--- config.mk ---
export PLATFORM = ihp-sg13g2
export DESIGN_NAME = mem_port_arbiter
export DESIGN_NICKNAME = d
export VERILOG_FILES = /design/src/rtl/mem_port_arbiter.sv
export SDC_FILE = /design/constraint.sdc
export NUM_CORES = 1
export LEC_CHECK = 0
export BUFFER_PORTS_ARGS = -buffer_cell sg13g2_buf_2
export CORE_ASPECT_RATIO = 1.5
export CORE_MARGIN = 20
export CORE_UTILIZATION = 49
export CTS_BUF_LIST = sg13g2_buf_16
export DETAILED_ROUTE_END_ITERATION = 8
export PLACE_DENSITY = 0.82
export SLEW_MARGIN = 20
export SYNTH_ARGS = -nofsm -noshare
export SYNTH_HDL_FRONTEND = slang
export SYNTH_SLANG_ARGS = --single-unit
--- constraint.sdc ---
create_clock -name clk -period 1.3 [get_ports clk]
set_input_delay 0.325 -clock clk [delete_from_list [all_inputs] [get_ports clk]]
set_output_delay 0.325 -clock clk [all_outputs]
set_load 0.02 [all_outputs]
--- src/rtl/mem_port_arbiter.sv ---
// rtl/mem_port_arbiter.sv - IF/MEM arbiter for the single unified memory port
//
// Purpose: grants one of two requesters (instruction fetch, data memory) to the
// memory port, keeps at most one transaction outstanding, registers responses
// and exports per-stage stalls. Data requests win unless fetch has been passed
// over STARVE_LIMIT times in a row.
//
// Ports:
//   clk, reset_n                      clock, async active-low reset
//   if_req/if_addr -> if_rdata/if_done     fetch request and registered response
//   dm_req/dm_we/dm_addr/dm_wdata/dm_be -> dm_rdata/dm_done   data request/response
//   mem_valid/mem_ready, mem_we/addr/wdata/be   request toward memory
//   mem_rvalid/mem_rdata              response from memory (all transaction types)
//   stall_if, stall_mem               req held and not yet done
module mem_port_arbiter #(
  parameter int ADDR_WIDTH   = 32,
  parameter int DATA_WIDTH   = 32,
  parameter int STARVE_LIMIT = 4
) (
  input  logic                    clk,
  input  logic                    reset_n,
  input  logic                    if_req,
  input  logic [ADDR_WIDTH-1:0]   if_addr,
  output logic [DATA_WIDTH-1:0]   if_rdata,
  output logic                    if_done,
  input  logic                    dm_req,
  input  logic                    dm_we,
  input  logic [ADDR_WIDTH-1:0]   dm_addr,
  input  logic [DATA_WIDTH-1:0]   dm_wdata,
  input  logic [DATA_WIDTH/8-1:0] dm_be,
  output logic [DATA_WIDTH-1:0]   dm_rdata,
  output logic                    dm_done,
  output logic                    mem_valid,
  input  logic                    mem_ready,
  output logic                    mem_we,
  output logic [ADDR_WIDTH-1:0]   mem_addr,
  output logic [DATA_WIDTH-1:0]   mem_wdata,
  output logic [DATA_WIDTH/8-1:0] mem_be,
  input  logic                    mem_rvalid,
  input  logic [DATA_WIDTH-1:0]   mem_rdata,
  output logic                    stall_if,
  output logic                    stall_mem
);

  localparam int BE_W = DATA_WIDTH / 8;
  localparam int CW   = $clog2(STARVE_LIMIT + 1);

  localparam logic [1:0] S_IDLE  = 2'd0;
  localparam logic [1:0] S_ISSUE = 2'd1;
  localparam logic [1:0] S_WAIT  = 2'd2;
  localparam logic [1:0] S_RESP  = 2'd3;

  localparam logic OWN_DM = 1'b0;
  localparam logic OWN_IF = 1'b1;

  localparam logic [CW-1:0] STARVE_MAX = CW'(STARVE_LIMIT);

  logic [1:0]            state_q, state_d;
  logic                  owner_q, owner_d;
  logic [CW-1:0]         starve_q, starve_d;
  logic                  mem_we_q, mem_we_d;
  logic [ADDR_WIDTH-1:0] mem_addr_q, mem_addr_d;
  logic [DATA_WIDTH-1:0] mem_wdata_q, mem_wdata_d;
  logic [BE_W-1:0]       mem_be_q, mem_be_d;
  logic [DATA_WIDTH-1:0] if_rdata_q, if_rdata_d;
  logic [DATA_WIDTH-1:0] dm_rdata_q, dm_rdata_d;
  logic                  if_done_q, if_done_d;
  logic                  dm_done_q, dm_done_d;
  logic                  grant_if;

  always_comb begin
    state_d     = state_q;
    owner_d     = owner_q;
    starve_d    = starve_q;
    mem_we_d    = mem_we_q;
    mem_addr_d  = mem_addr_q;
    mem_wdata_d = mem_wdata_q;
    mem_be_d    = mem_be_q;
    if_rdata_d  = if_rdata_q;
    dm_rdata_d  = dm_rdata_q;
    if_done_d   = 1'b0;
    dm_done_d   = 1'b0;
    grant_if    = 1'b0;

    case (state_q)
      S_IDLE: begin
        if (if_req || dm_req) begin
          // Fetch wins only when alone or when it has been starved long enough.
          grant_if = if_req && (!dm_req || (starve_q == STARVE_MAX));
          state_d  = S_ISSUE;
          if (grant_if) begin
            owner_d     = OWN_IF;
            mem_we_d    = 1'b0;
            mem_addr_d  = if_addr;
            mem_wdata_d = '0;
            mem_be_d    = '0;
            starve_d    = '0;
          end else begin
            owner_d     = OWN_DM;
            mem_we_d    = dm_we;
            mem_addr_d  = dm_addr;
            mem_wdata_d = dm_wdata;
            mem_be_d    = dm_be;
            if (if_req && (starve_q != STARVE_MAX)) begin
              starve_d = starve_q + CW'(1);
            end
          end
        end
      end
      S_ISSUE: begin
        if (mem_ready) begin
          state_d = S_WAIT;
        end
      end
      S_WAIT: begin
        if (mem_rvalid) begin
          state_d = S_RESP;
          if (owner_q == OWN_IF) begin
            if_rdata_d = mem_rdata;
            if_done_d  = 1'b1;
          end else begin
            // Store acks carry no data worth keeping.
            if (!mem_we_q) begin
              dm_rdata_d = mem_rdata;
            end
            dm_done_d = 1'b1;
          end
        end
      end
      // RESP ignores the request lines so a req still high here is not regranted.
      S_RESP:  state_d = S_IDLE;
      default: state_d = S_IDLE;
    endcase
  end

  always_ff @(posedge clk or negedge reset_n) begin
    if (!reset_n) begin
      state_q     <= S_IDLE;
      owner_q     <= OWN_DM;
      starve_q    <= '0;
      mem_we_q    <= 1'b0;
      mem_addr_q  <= '0;
      mem_wdata_q <= '0;
      mem_be_q    <= '0;
      if_rdata_q  <= '0;
      dm_rdata_q  <= '0;
      if_done_q   <= 1'b0;
      dm_done_q   <= 1'b0;
    end else begin
      state_q     <= state_d;
      owner_q     <= owner_d;
      starve_q    <= starve_d;
      mem_we_q    <= mem_we_d;
      mem_addr_q  <= mem_addr_d;
      mem_wdata_q <= mem_wdata_d;
      mem_be_q    <= mem_be_d;
      if_rdata_q  <= if_rdata_d;
      dm_rdata_q  <= dm_rdata_d;
      if_done_q   <= if_done_d;
      dm_done_q   <= dm_done_d;
    end
  end

  assign mem_valid = (state_q == S_ISSUE);
  assign mem_we    = mem_we_q;
  assign mem_addr  = mem_addr_q;
  assign mem_wdata = mem_wdata_q;
  assign mem_be    = mem_be_q;
  assign if_rdata  = if_rdata_q;
  assign dm_rdata  = dm_rdata_q;
  assign if_done   = if_done_q;
  assign dm_done   = dm_done_q;
  assign stall_if  = if_req & ~if_done_q;
  assign stall_mem = dm_req & ~dm_done_q;

endmodule

# Word level (Yosys, flattened, before mapping)
# Index checks and enable logic that the tools add are counted.
[op_classes]
bitwise = 6
n_mux = 17
n_eq_ne = 8
n_reduce_logical = 12
n_addsub = 1
[op_table]
columns = ["operator", "n"]
rows = [
  ["$mux 32", 2],
  ["$reduce_and 3->1", 3],
  ["$mux 1", 8],
  ["$pmux 2 s4", 1],
  ["$mux 2", 3],
  ["$mux 3", 2],
  ["$eq 2x2->1 const B", 2],
  ["$mux 4", 1],
  ["$ne 2x2->1 const B", 2],
  ["$not 1->1", 4],
  ["$reduce_and 4->1", 1],
  ["$add 3x1->3 const B", 1],
  ["$eq 3x3->1 const B", 1],
  ["$ne 3x3->1 const B", 1],
  ["$and 1x1->1", 2],
  ["$eq 2x1->1 const B", 1],
  ["$logic_and 1x1->1", 2],
  ["$logic_not 2->1", 1],
  ["$logic_or 1x1->1", 2],
  ["$ne 2x1->1 const B", 1],
  ["$reduce_and 2->1", 1],
  ["$reduce_bool 2->1", 1],
  ["$logic_not 1->1", 1],
]
[word_totals]
in_bits = 139
output_inout_bits = 138
register_bits = 141
elab_cells = 55

# Logic depth before layout (Yosys ltp)
# Gate-level depths: netlist (run 1).
[logic_depth]
depth_word = 5
depth_mapped = 7
ltp_nobuf = 4

# Worst setup path after synthesis (run 1)
# No wires, ideal clock.
[synth_path]
path_type = "in2reg"
start = "input mem_rvalid"
end = "register dm_rdata_q[10] (netlist: dm_rdata[10])"
setup_time_ps = 122
path_slack_ps = 280
arrival_ps = 897
path_stages = 4
path_cell_list = "nand2_2 > nor3_2 > buf_8 > mux2_1"
[synth_between]
elab_chain_len = 1
[synth_lines]
columns = ["element", "line_no", "rtl"]
rows = [
  ["start, declared", "39", "input logic mem_rvalid,"],
  ["$reduce_and 4->1 (no source line)", "-", ""],
  ["end signal, assigned", "158", "dm_rdata_q <= dm_rdata_d;"],
  ["end, declared", "66", "logic [DATA_WIDTH-1:0] dm_rdata_q, dm_rdata_d;"],
]
# Every way passes these cells.
# A chain may end at the register's enable or synchronous reset.

# Worst setup path in the final report (run 1)
[layout_path]
start = "register state_q[1]"
end = "register dm_rdata_q[28] (netlist: dm_rdata[28])"
[layout_between]
elab_chain_len = 2
[layout_lines]
columns = ["element", "line_no", "rtl"]
rows = [
  ["start, declared", "58", "logic [1:0] state_q, state_d;"],
  ["start signal, assigned", "150", "state_q <= state_d;"],
  ["$eq 2x2->1", "85", "case (state_q)"],
  ["$reduce_and 4->1 (no source line)", "-", ""],
]
# Every way passes these cells.

==> metrics, run 1 <==
status=finished, violations left; failing checks=fanout limit; Synth Net Count=about 660; Syn Area/Cell=roughly 21 um^2; Port Buf Inserts=276; crit path kind=reg2reg; sequential element share of the synthesized area=64.4%; post-layout util=75.2%; Placer Congestion=roughly 0.63; worst min path class=in2reg; Initial Util=50.1%; min cycle time layout=1.20 ns; Worst-Skew Late Latency=between 0.2 and 0.3 ns; Period Utilization, post-route=92.0%; Pleak=506 nW; max-fanout violation count=1; Pwr Density=1390 nW/um^2; Synth Register Bits=between 100 and 150; Metal4 routed wirelength=953 um; die width=161 um; first-pass GRT wire length=42.4 mm; Crit. Startpoint=state_q[1]; final hold vios=0; post-route setup slack=between 0.1 and 0.15 ns; CP max stage delay=0.20 ns; # setup viols final=0; pin count of the biggest net entering global routing=17; Clock Tree Buf Depth=3; Metal2 WL=15.0 mm; # IOs=about 280; WL Metal3=12.5 mm; 1st-iter DRT viols=301; VDD IR max=between 20 and 25 mV; fmax=0.836 GHz; cts hold-fix bufs=0; cts bufs inserted=49; CTS resizes=0; Worst Setup Start Kind=register; Tapcell Cnt=0; CTS tree=built; DRT Pass-1 Iters=4; max_cap viols=0; Post-Route WL=roughly 28 mm; antenna viol nets, final=0; Setup WS pre-CTS=-0.0492 ns; Syn-to-layout area delta=50.1%; RSZ-0062 raised after global routing=false; crit path max-delay cell type=mux2_1; actual slew at the worst max-slew pin=0.237 ns; Rel. slew slack=approximately nine tenths; Distinct cells, synth=25; Design Power=22.3 mW; WL/cell=31.3 um; initial antenna violation count=0; fraction of layout cells with a size suffix above 1=40.1%; final routed DRC violation total=0; Max Used Layer=Metal4; Slew Viols, Final=0; dpl hpwl=22.6 mm; Std-Cell Rows=47; Placed Area=between 10000 and 15000 um^2; worst reg2reg startpoint=state_q[1]; global-route usage over all layers=between 10% and 20%; Clock Skew=0.0156 ns; vias in the first global route=5526; final instance area=16100 um^2; Die Area=35600 um^2; DR vias=~5300; hold_sp=dm_wdata[5]; H-tree depth=5; Yosys warnings=1; chip height=221 um; Mapped Area=10700 um^2; postcts setup bufs=0; crit-path cells=nor2b_2 -> nand2_2 -> nor3_2 -> buf_8 -> buf_2 -> mux2_1; Clock Sinks=roughly 140; Worst Path Arrival=1.35 ns; CTS clk-pin slew, worst paths=about 0.02 ns; most frequent cells in the layout=294 x buf_2, 141 x dfrbpq_1, 83 x inv_1, 63 x mux2_1, 57 x buf_1; crit end category=register; crit path max fanout=8; fin nets=1038; CORE AREA=roughly 21000 um^2; post-synthesis cell count=516; ANT cells=0; root buffer cell=buf_16; GRT overflow=0; worst endpoint required time=1.46 ns; commonest non-fill, non-tap cell in the layout=buf_2; DR vias/cell=slightly below 6
-- cell usage after synthesis --
cell      number  area [um^2]
nand2_1       36          261
mux2_2         2         39.9
buf_2         19          172
nand2b_1       2         18.1
a22oi_1       33          358
nor3_2         1         16.3
buf_8          3         70.8
a21o_1         2         25.4
nor2b_1        6         54.4
buf_4          4         58.1
xor2_1         1         14.5
nor2_1         4         29.0
o21ai_1       41          372
and3_1         1         12.7
nand3b_1       1         12.7
or3_1          1         12.7
a21oi_1       33          299
dfrbpq_1     141         6910
and2_1         1         9.07
inv_1         70          381
nand3_1       39          354
buf_1         10         72.6
nand2_2        1         10.9
mux2_1        63         1140
nor2b_2        1         12.7
-- logic make-up after synthesis --
logic type	synth area share, %
AOI/OAI and AO/OA	9.84
xor gates and xnor gates	0.135
buffers and inverters	7.04
DFF	64.4
muxes	11.0
and+or+nand+nor	7.50
-- registers in the layout (all words and copies together), names as in the netlist --
| name | flops |
|---|---|
| state_q | 2 |
| owner_q | 1 |
| dm_done | 1 |
| if_rdata | 32 |
| mem_we | 1 |
| mem_wdata | 32 |
| mem_be | 4 |
| if_done | 1 |
| starve_q | 3 |
| mem_addr | 32 |
| dm_rdata | 32 |
-- power breakdown --
group / switching [mW] / internal, mW
Sequential: 0.739 / 8.64
Combinational: 3.12 / 2.49
Clock: 1.84 / 5.48
-- critical path: cells and delay by family (launching register included) --
| kind | cells | cell delay (ns) |
|---|---|---|
| buffers and inverters | 2 | 0.30 |
| DFF | 1 | 0.19 |
| muxes | 1 | 0.20 |
| and+or+nand+nor | 3 | 0.39 |
-- per-layer routing --
layer | up-vias | GRT usage (%)
Metal3 | 171 | 16.2
Metal5 | - | 0
Metal4 | 0 | 0.335
Metal2 | 2472 | 28.2
Metal1 | 2640 | -
-- path summary, 6_finish.rpt --
| check | to | slack [ns] | cells after the start |
|---|---|---|---|
| worst max-delay path | dm_rdata[28] | 0.10 | 6 |
| worst min-delay path | mem_wdata[5] | 0.21 | 3 |
| worst max register to register | dm_rdata[28] | 0.10 | 6 |
| max in group asynchronous | dm_rdata[8] | 0.58 | 3 |
| worst min register to register | mem_wdata[29] | 0.29 | 2 |
| min in group asynchronous | mem_addr[25] | 0.33 | 1 |
-- stage by stage --
stage,TNS [ns],hold WS [ns],cells
2_1_floorplan,0,0.266,516
3_3_place_gp,0,0.284,848
3_5_place_dp,-0.0635,0.290,848
4_1_cts,0,0.178,910
5_1_grt,0,0.183,910
6_report,0,0.212,910
-- area by class of cell --
type,count,area [um^2]
Inverter,70,381
Timing Repair Buffer,368,3450
Fill cell,814,5310
Clock inverter,13,70.8
Sequential cell,141,6910
Clock buffer,49,2220
Multi-Input combinational cell,269,3060
Note: power is estimated with default switching activity, not from simulation.
==> inputs of run 2 (changes only) <==
==> constraint.sdc (replaced) <==
create_clock -name clk -period 1.3 [get_ports clk]
set_input_delay 0.195 -clock clk [delete_from_list [all_inputs] [get_ports clk]]
set_output_delay 0.195 -clock clk [all_outputs]
set_load 0.02 [all_outputs]
==> run 2 against run 1 <==
Against the previous run:
- the run still ends with fanout limit unresolved
- utilization is 0.30 points lower
- sequential cell count is the same
- combinational power down 2%
- die area is the same
- via count down 0.76%
- critical path type unchanged
- critical path depth unchanged
- worst hold slack got worse by 0.13 ns
- global-route usage down 0.11 points
- routed wire length fell by 0.22%
- clock skew shrank 0.0082 ns
==> metrics, run 2 (same netlist as run 1, synthesis figures left out) <==
status=finished, violations left; failing checks=fanout limit; post-route setup slack=around 0.11 ns; dpl hpwl=22.3 mm; DR vias=5243; max_cap viols=0; cts hold-fix bufs=0; reg-to-reg endpoint=dm_rdata[13]; die width=161 um; # setup viols final=0; GR Util Metal3=between 15 and 20%; Pwr Density=around 1400 nW/um^2; final hold vios=0; Initial Util=50.1%; ANT cells=0; worst reg2reg startpoint=state_q[1]; Clock Skew=approximately 0.0073 ns; DR vias/cell=5.81; vias in the first global route=5530; worst min path class=in2reg; most frequent cells in the layout=296 x buf_2, 141 x dfrbpq_1, 83 x inv_1, 63 x mux2_1; CORE AREA=21400 um^2; fmax=0.840 GHz; Worst Path Arrival=about 1.4 ns; setup slack, reg-to-reg=about 0.11 ns; crit end category=register; Rel. slew slack=90.0%; Placer Congestion=0.644; Clock Tree Buf Depth=3; VDD IR max=roughly 26 mV; WL/cell=31.5 um; initial antenna violation count=0; fin nets=1031; Hold Path End=mem_wdata[9]; setup TNS=0 ns; gr busiest metal=Metal2; GRT overflow=0; min cycle time layout=1.19 ns; global-route usage over all layers=10.7%; Worst-Skew Late Latency=0.28 ns; actual slew at the worst max-slew pin=between 0.2 and 0.3 ns; Setup WS pre-CTS=0.0982 ns; fraction of layout cells with a size suffix above 1=between 40% and 50%; RSZ-0062 raised after global routing=false; Port Buf Inserts=276; first-pass GRT wire length=42.3 mm; crit-path cells=nor2b_2 -> nand2_2 -> nor3_2 -> buf_1 -> buf_4 -> mux2_1; hold_sp=dm_wdata[9]; DRT Pass-1 Iters=5; WHS Path Cells=3; pin count of the biggest net entering global routing=17; grt Metal4 use=0.103%; Syn-to-layout area delta=49.5%; CP max stage delay=between 0.15 and 0.2 ns; Slew Viols, Final=0; final routed DRC violation total=0; Metal2 Resource Use GR=28.2%; chip height=221 um; Period Utilization, post-route=91.6%; crit path max fanout=8; CTS clk-pin slew, worst paths=0.02 ns; worst endpoint required time=1.46 ns; 1st-iter DRT viols=457; Worst Setup Start Kind=register; antenna viol nets, final=0; Pleak=507 nW; Die Area=~36000 um^2; root buffer cell=buf_16; # IOs=277; commonest non-fill, non-tap cell in the layout=buf_2; path depth of the worst reg2reg path=6; postcts setup bufs=0; Tapcell Cnt=0; crit path kind=reg2reg; H-tree depth=5; Clock Sinks=around 140; Std-Cell Rows=47; max-fanout violation count=1; Post-Route WL=28.4 mm; cts bufs inserted=49; crit path max-delay cell type=dfrbpq_1; CTS tree=built
run 2: cell types whose count changed in the layout (fill, tap and decap cells not counted):
| cell | before | now |
|---|---|---|
| buf_1 | 57 | 50 |
| buf_16 | 49 | 50 |
| buf_2 | 294 | 296 |
| nor2b_2 | 1 | 2 |
| buf_4 | 3 | 4 |
| nor2b_1 | 6 | 5 |
| buf_8 | 14 | 10 |
run 2: metal layers:
layer / wire [um] / up-vias / part of all wire [%]
Metal4: 894 / 2 / 3.1
Metal2: 15200 / 2462 / 53
Metal5: 2 / - / 0.0070
Metal1: - / 2630 / -
Metal3: 12400 / 149 / 44
run 2: critical path, delay by kind of cell (launching register included):
family | cells | cell delay, ns
AND/OR/NAND/NOR | 3 | 0.37
buffers and inverters | 2 | 0.33
flip-flops | 1 | 0.19
multiplexers | 1 | 0.17
run 2: timing repair:
action	4_1_cts	5_1_grt
hold endpoints to repair	0	0
gates resized for setup	0	1
endpoints found under the setup margin	0	2
run 2: power breakdown:
part | switching [mW] | internal, mW
Sequential | 0.747 | 8.64
Clock | 1.85 | 5.48
Combinational | 3.09 | 2.42
Total | 5.68 | 16.5
run 2: metrics by stage:
| stage | std cells | utilization (%) | power (mW) | hold slack, ns | instance area [um^2] |
|---|---|---|---|---|---|
| 6_report | 903 | 74.9 | 22.2 | 0.0821 | 16000 |
| 5_1_grt | 903 | 74.9 | 23.0 | 0.0579 | 16000 |
| 4_1_cts | 903 | 74.9 | 22.3 | 0.0516 | 16000 |
| 3_5_place_dp | 841 | 64.2 | 14.9 | 0.289 | 13700 |
| 3_3_place_gp | 841 | 64.2 | 14.6 | 0.286 | 13700 |
| 2_1_floorplan | 516 | - | 12.3 | 0.266 | 10700 |
run 2: cell type report:
type | instances | area [um^2]
Timing Repair Buffer | 361 | 3390
Sequential cell | 141 | 6910
Clock buffer | 49 | 2220
Multi-Input combinational cell | 269 | 3060
Clock inverter | 13 | 70.8
Inverter | 70 | 381
Fill cell | 824 | 5370
run 2: worst max path at each step:
stage          startpoint            end  slack (ns)  cells past startpoint
2_1_floorplan  state_q[1]   dm_rdata[10]        0.28                      5
3_3_place_gp       if_req    mem_addr[3]        0.15                      8
3_5_place_dp       if_req  mem_wdata[23]         0.1                      8
4_1_cts        state_q[0]  mem_wdata[22]        0.08                      6
5_1_grt        state_q[1]   dm_rdata[13]        0.04                      6
6_report       state_q[1]   dm_rdata[13]        0.11                      6
==> inputs of run 3 (changes only) <==
Clock period 1.3 ns to 1.2 ns, I/O delays scaled along.
==> run 3 against run 2 <==
Against the previous run:
- the flow still finishes with violations (fanout limit)
- clock-buffer cell count unchanged
- routed wire length increased by 1.8%
- sequential power increased by 9%
- utilization increased by 0.32 points
- sequential share of layout area decreased by 0.18 points
- via count increased by 1.8%
- critical endpoint is now dm_rdata[18]
- largest power group unchanged
==> metrics, run 3 (same netlist as run 1, synthesis figures left out) <==
status=finished, violations left; failing checks=fanout limit; Slew Viols, Final=0; CTS clk-pin slew, worst paths=0.02 ns; Period Utilization, post-route=~95%; crit-path cells=nor2b_2 -> nand2_2 -> nor3_2 -> buf_1 -> buf_8 -> mux2_1; worst reg2reg startpoint=state_q[1]; first-pass GRT wire length=42.5 mm; # IOs=277; Pwr Density=1500 nW/um^2; VDD IR max=approximately 19 mV; Port Buf Inserts=276; WL Metal3=12.4 mm; min cycle time layout=1.14 ns; GRT overflow=0; DRT Pass-1 Iters=5; cts bufs inserted=49; commonest non-fill, non-tap cell in the layout=buf_2; Die Area=~36000 um^2; # setup viols final=0; Placer Congestion=0.630; die width=161 um; Clock Skew=0.00526 ns; Largest delay share family, worst path=simple AND/OR/NAND/NOR gates; postcts setup bufs=0; placed insts=850; 1st-iter DRT viols=336; Clock Sinks=~140; fmax=0.875 GHz; max_cap viols=0; DR vias=5337; Final Non-Filler Cells=912; fraction of layout cells with a size suffix above 1=between 40% and 50%; root buffer cell=buf_16; Pleak=505 nW; H-tree depth=5; initial antenna violation count=0; setup slack, reg-to-reg=0.06 ns; Worst Path Arrival=1.30 ns; final routed DRC violation total=0; reg-to-reg endpoint=dm_rdata[18]; crit path kind=reg2reg; CP max stage delay=0.19 ns; Max Used Layer=Metal4; Crit. Startpoint=state_q[1]; CORE AREA=21400 um^2; CTS resizes=1; Setup WS pre-CTS=-0.0375 ns; most frequent cells in the layout=305 x buf_2, 141 x dfrbpq_1, 83 x inv_1, 63 x mux2_1, 51 x buf_1; fin nets=1040; post-route setup slack=0.0570 ns; cts hold-fix bufs=0; Rel. slew slack=90.9%; worst min path class=in2reg; crit path buf inv count=2; DR vias/cell=5.85; WHS Path Cells=3; path depth of the worst reg2reg path=6; crit path max fanout=8; Tapcell Cnt=0; CTS tree=built; actual slew at the worst max-slew pin=0.227 ns; Design Power=around 24 mW; Metal4 routed wirelength=1.36 mm; vias in the first global route=5514; Metal2 WL=15.2 mm; Std-Cell Rows=47; Clock Tree Buf Depth=3; antenna viol nets, final=0; worst endpoint required time=1.36 ns; chip height=221 um; pin count of the biggest net entering global routing=17; Hold Path End=mem_wdata[28]; Worst-Skew Late Latency=0.28 ns; Worst Setup Start Kind=register; global-route usage over all layers=10.9%; Initial Util=50.1%; hold_sp=dm_wdata[28]; max-fanout violation count=1; crit path max-delay cell type=dfrbpq_1; ANT cells=0; crit end category=register; final hold vios=0; WL/cell=31.7 um; Crit path depth=6; Syn-to-layout area delta=50.2%; dpl hpwl=23.1 mm; Post-Route WL=28.9 mm
run 3: cell count changes in the layout (fill, tap and decap cells not counted), sizes merged:
| cell | delta |
|---|---|
| buf | +9 |
run 3: how the worst max path moves through the flow:
stage / end / slack (ns)
final: dm_rdata[18] / 0.06
after global routing: mem_addr[30] / -0.009
after CTS: mem_addr[7] / 0.02
after detailed placement: mem_addr[16] / -0.04
after global placement: mem_addr[0] / 0.04
after floorplan: dm_rdata[10] / 0.18
run 3: metrics by stage:
stage               util [%]  TNS (ns)  instance area [um^2]  hold slack, ns
global route            75.2  -0.00886                 16100          0.0387
detailed placement      64.4    -0.219                 13800           0.289
CTS                     75.1         0                 16100          0.0394
finish                  75.2         0                 16100          0.0669
floorplan                  -         0                 10700           0.266
global placement        64.4         0                 13800           0.285
run 3: tightest hold or removal path: stages:
cell	delay, ns
buf_2	0.06
nand3_1	0.03
o21ai_1	0.04
run 3: final cells by class:
| cell class | count | area [um^2] |
|---|---|---|
| Fill cell | 828 | 5310 |
| Multi-Input combinational cell | 269 | 3070 |
| Clock inverter | 13 | 70.8 |
| Timing Repair Buffer | 370 | 3450 |
| Clock buffer | 49 | 2220 |
| Inverter | 70 | 381 |
| Sequential cell | 141 | 6910 |
run 3: metal layers:
layer	global-route usage, %	up-vias
Metal1	-	2644
Metal2	28.5	2484
Metal3	16.0	209
Metal4	0.658	0
Metal5	0	-
run 3: power by group:
part	switching, mW	internal (mW)	total, mW
logic	3.39	2.65	6.05
registers	0.814	9.36	10.2
clock network	2.00	5.94	7.94
total	6.21	18.0	24.2
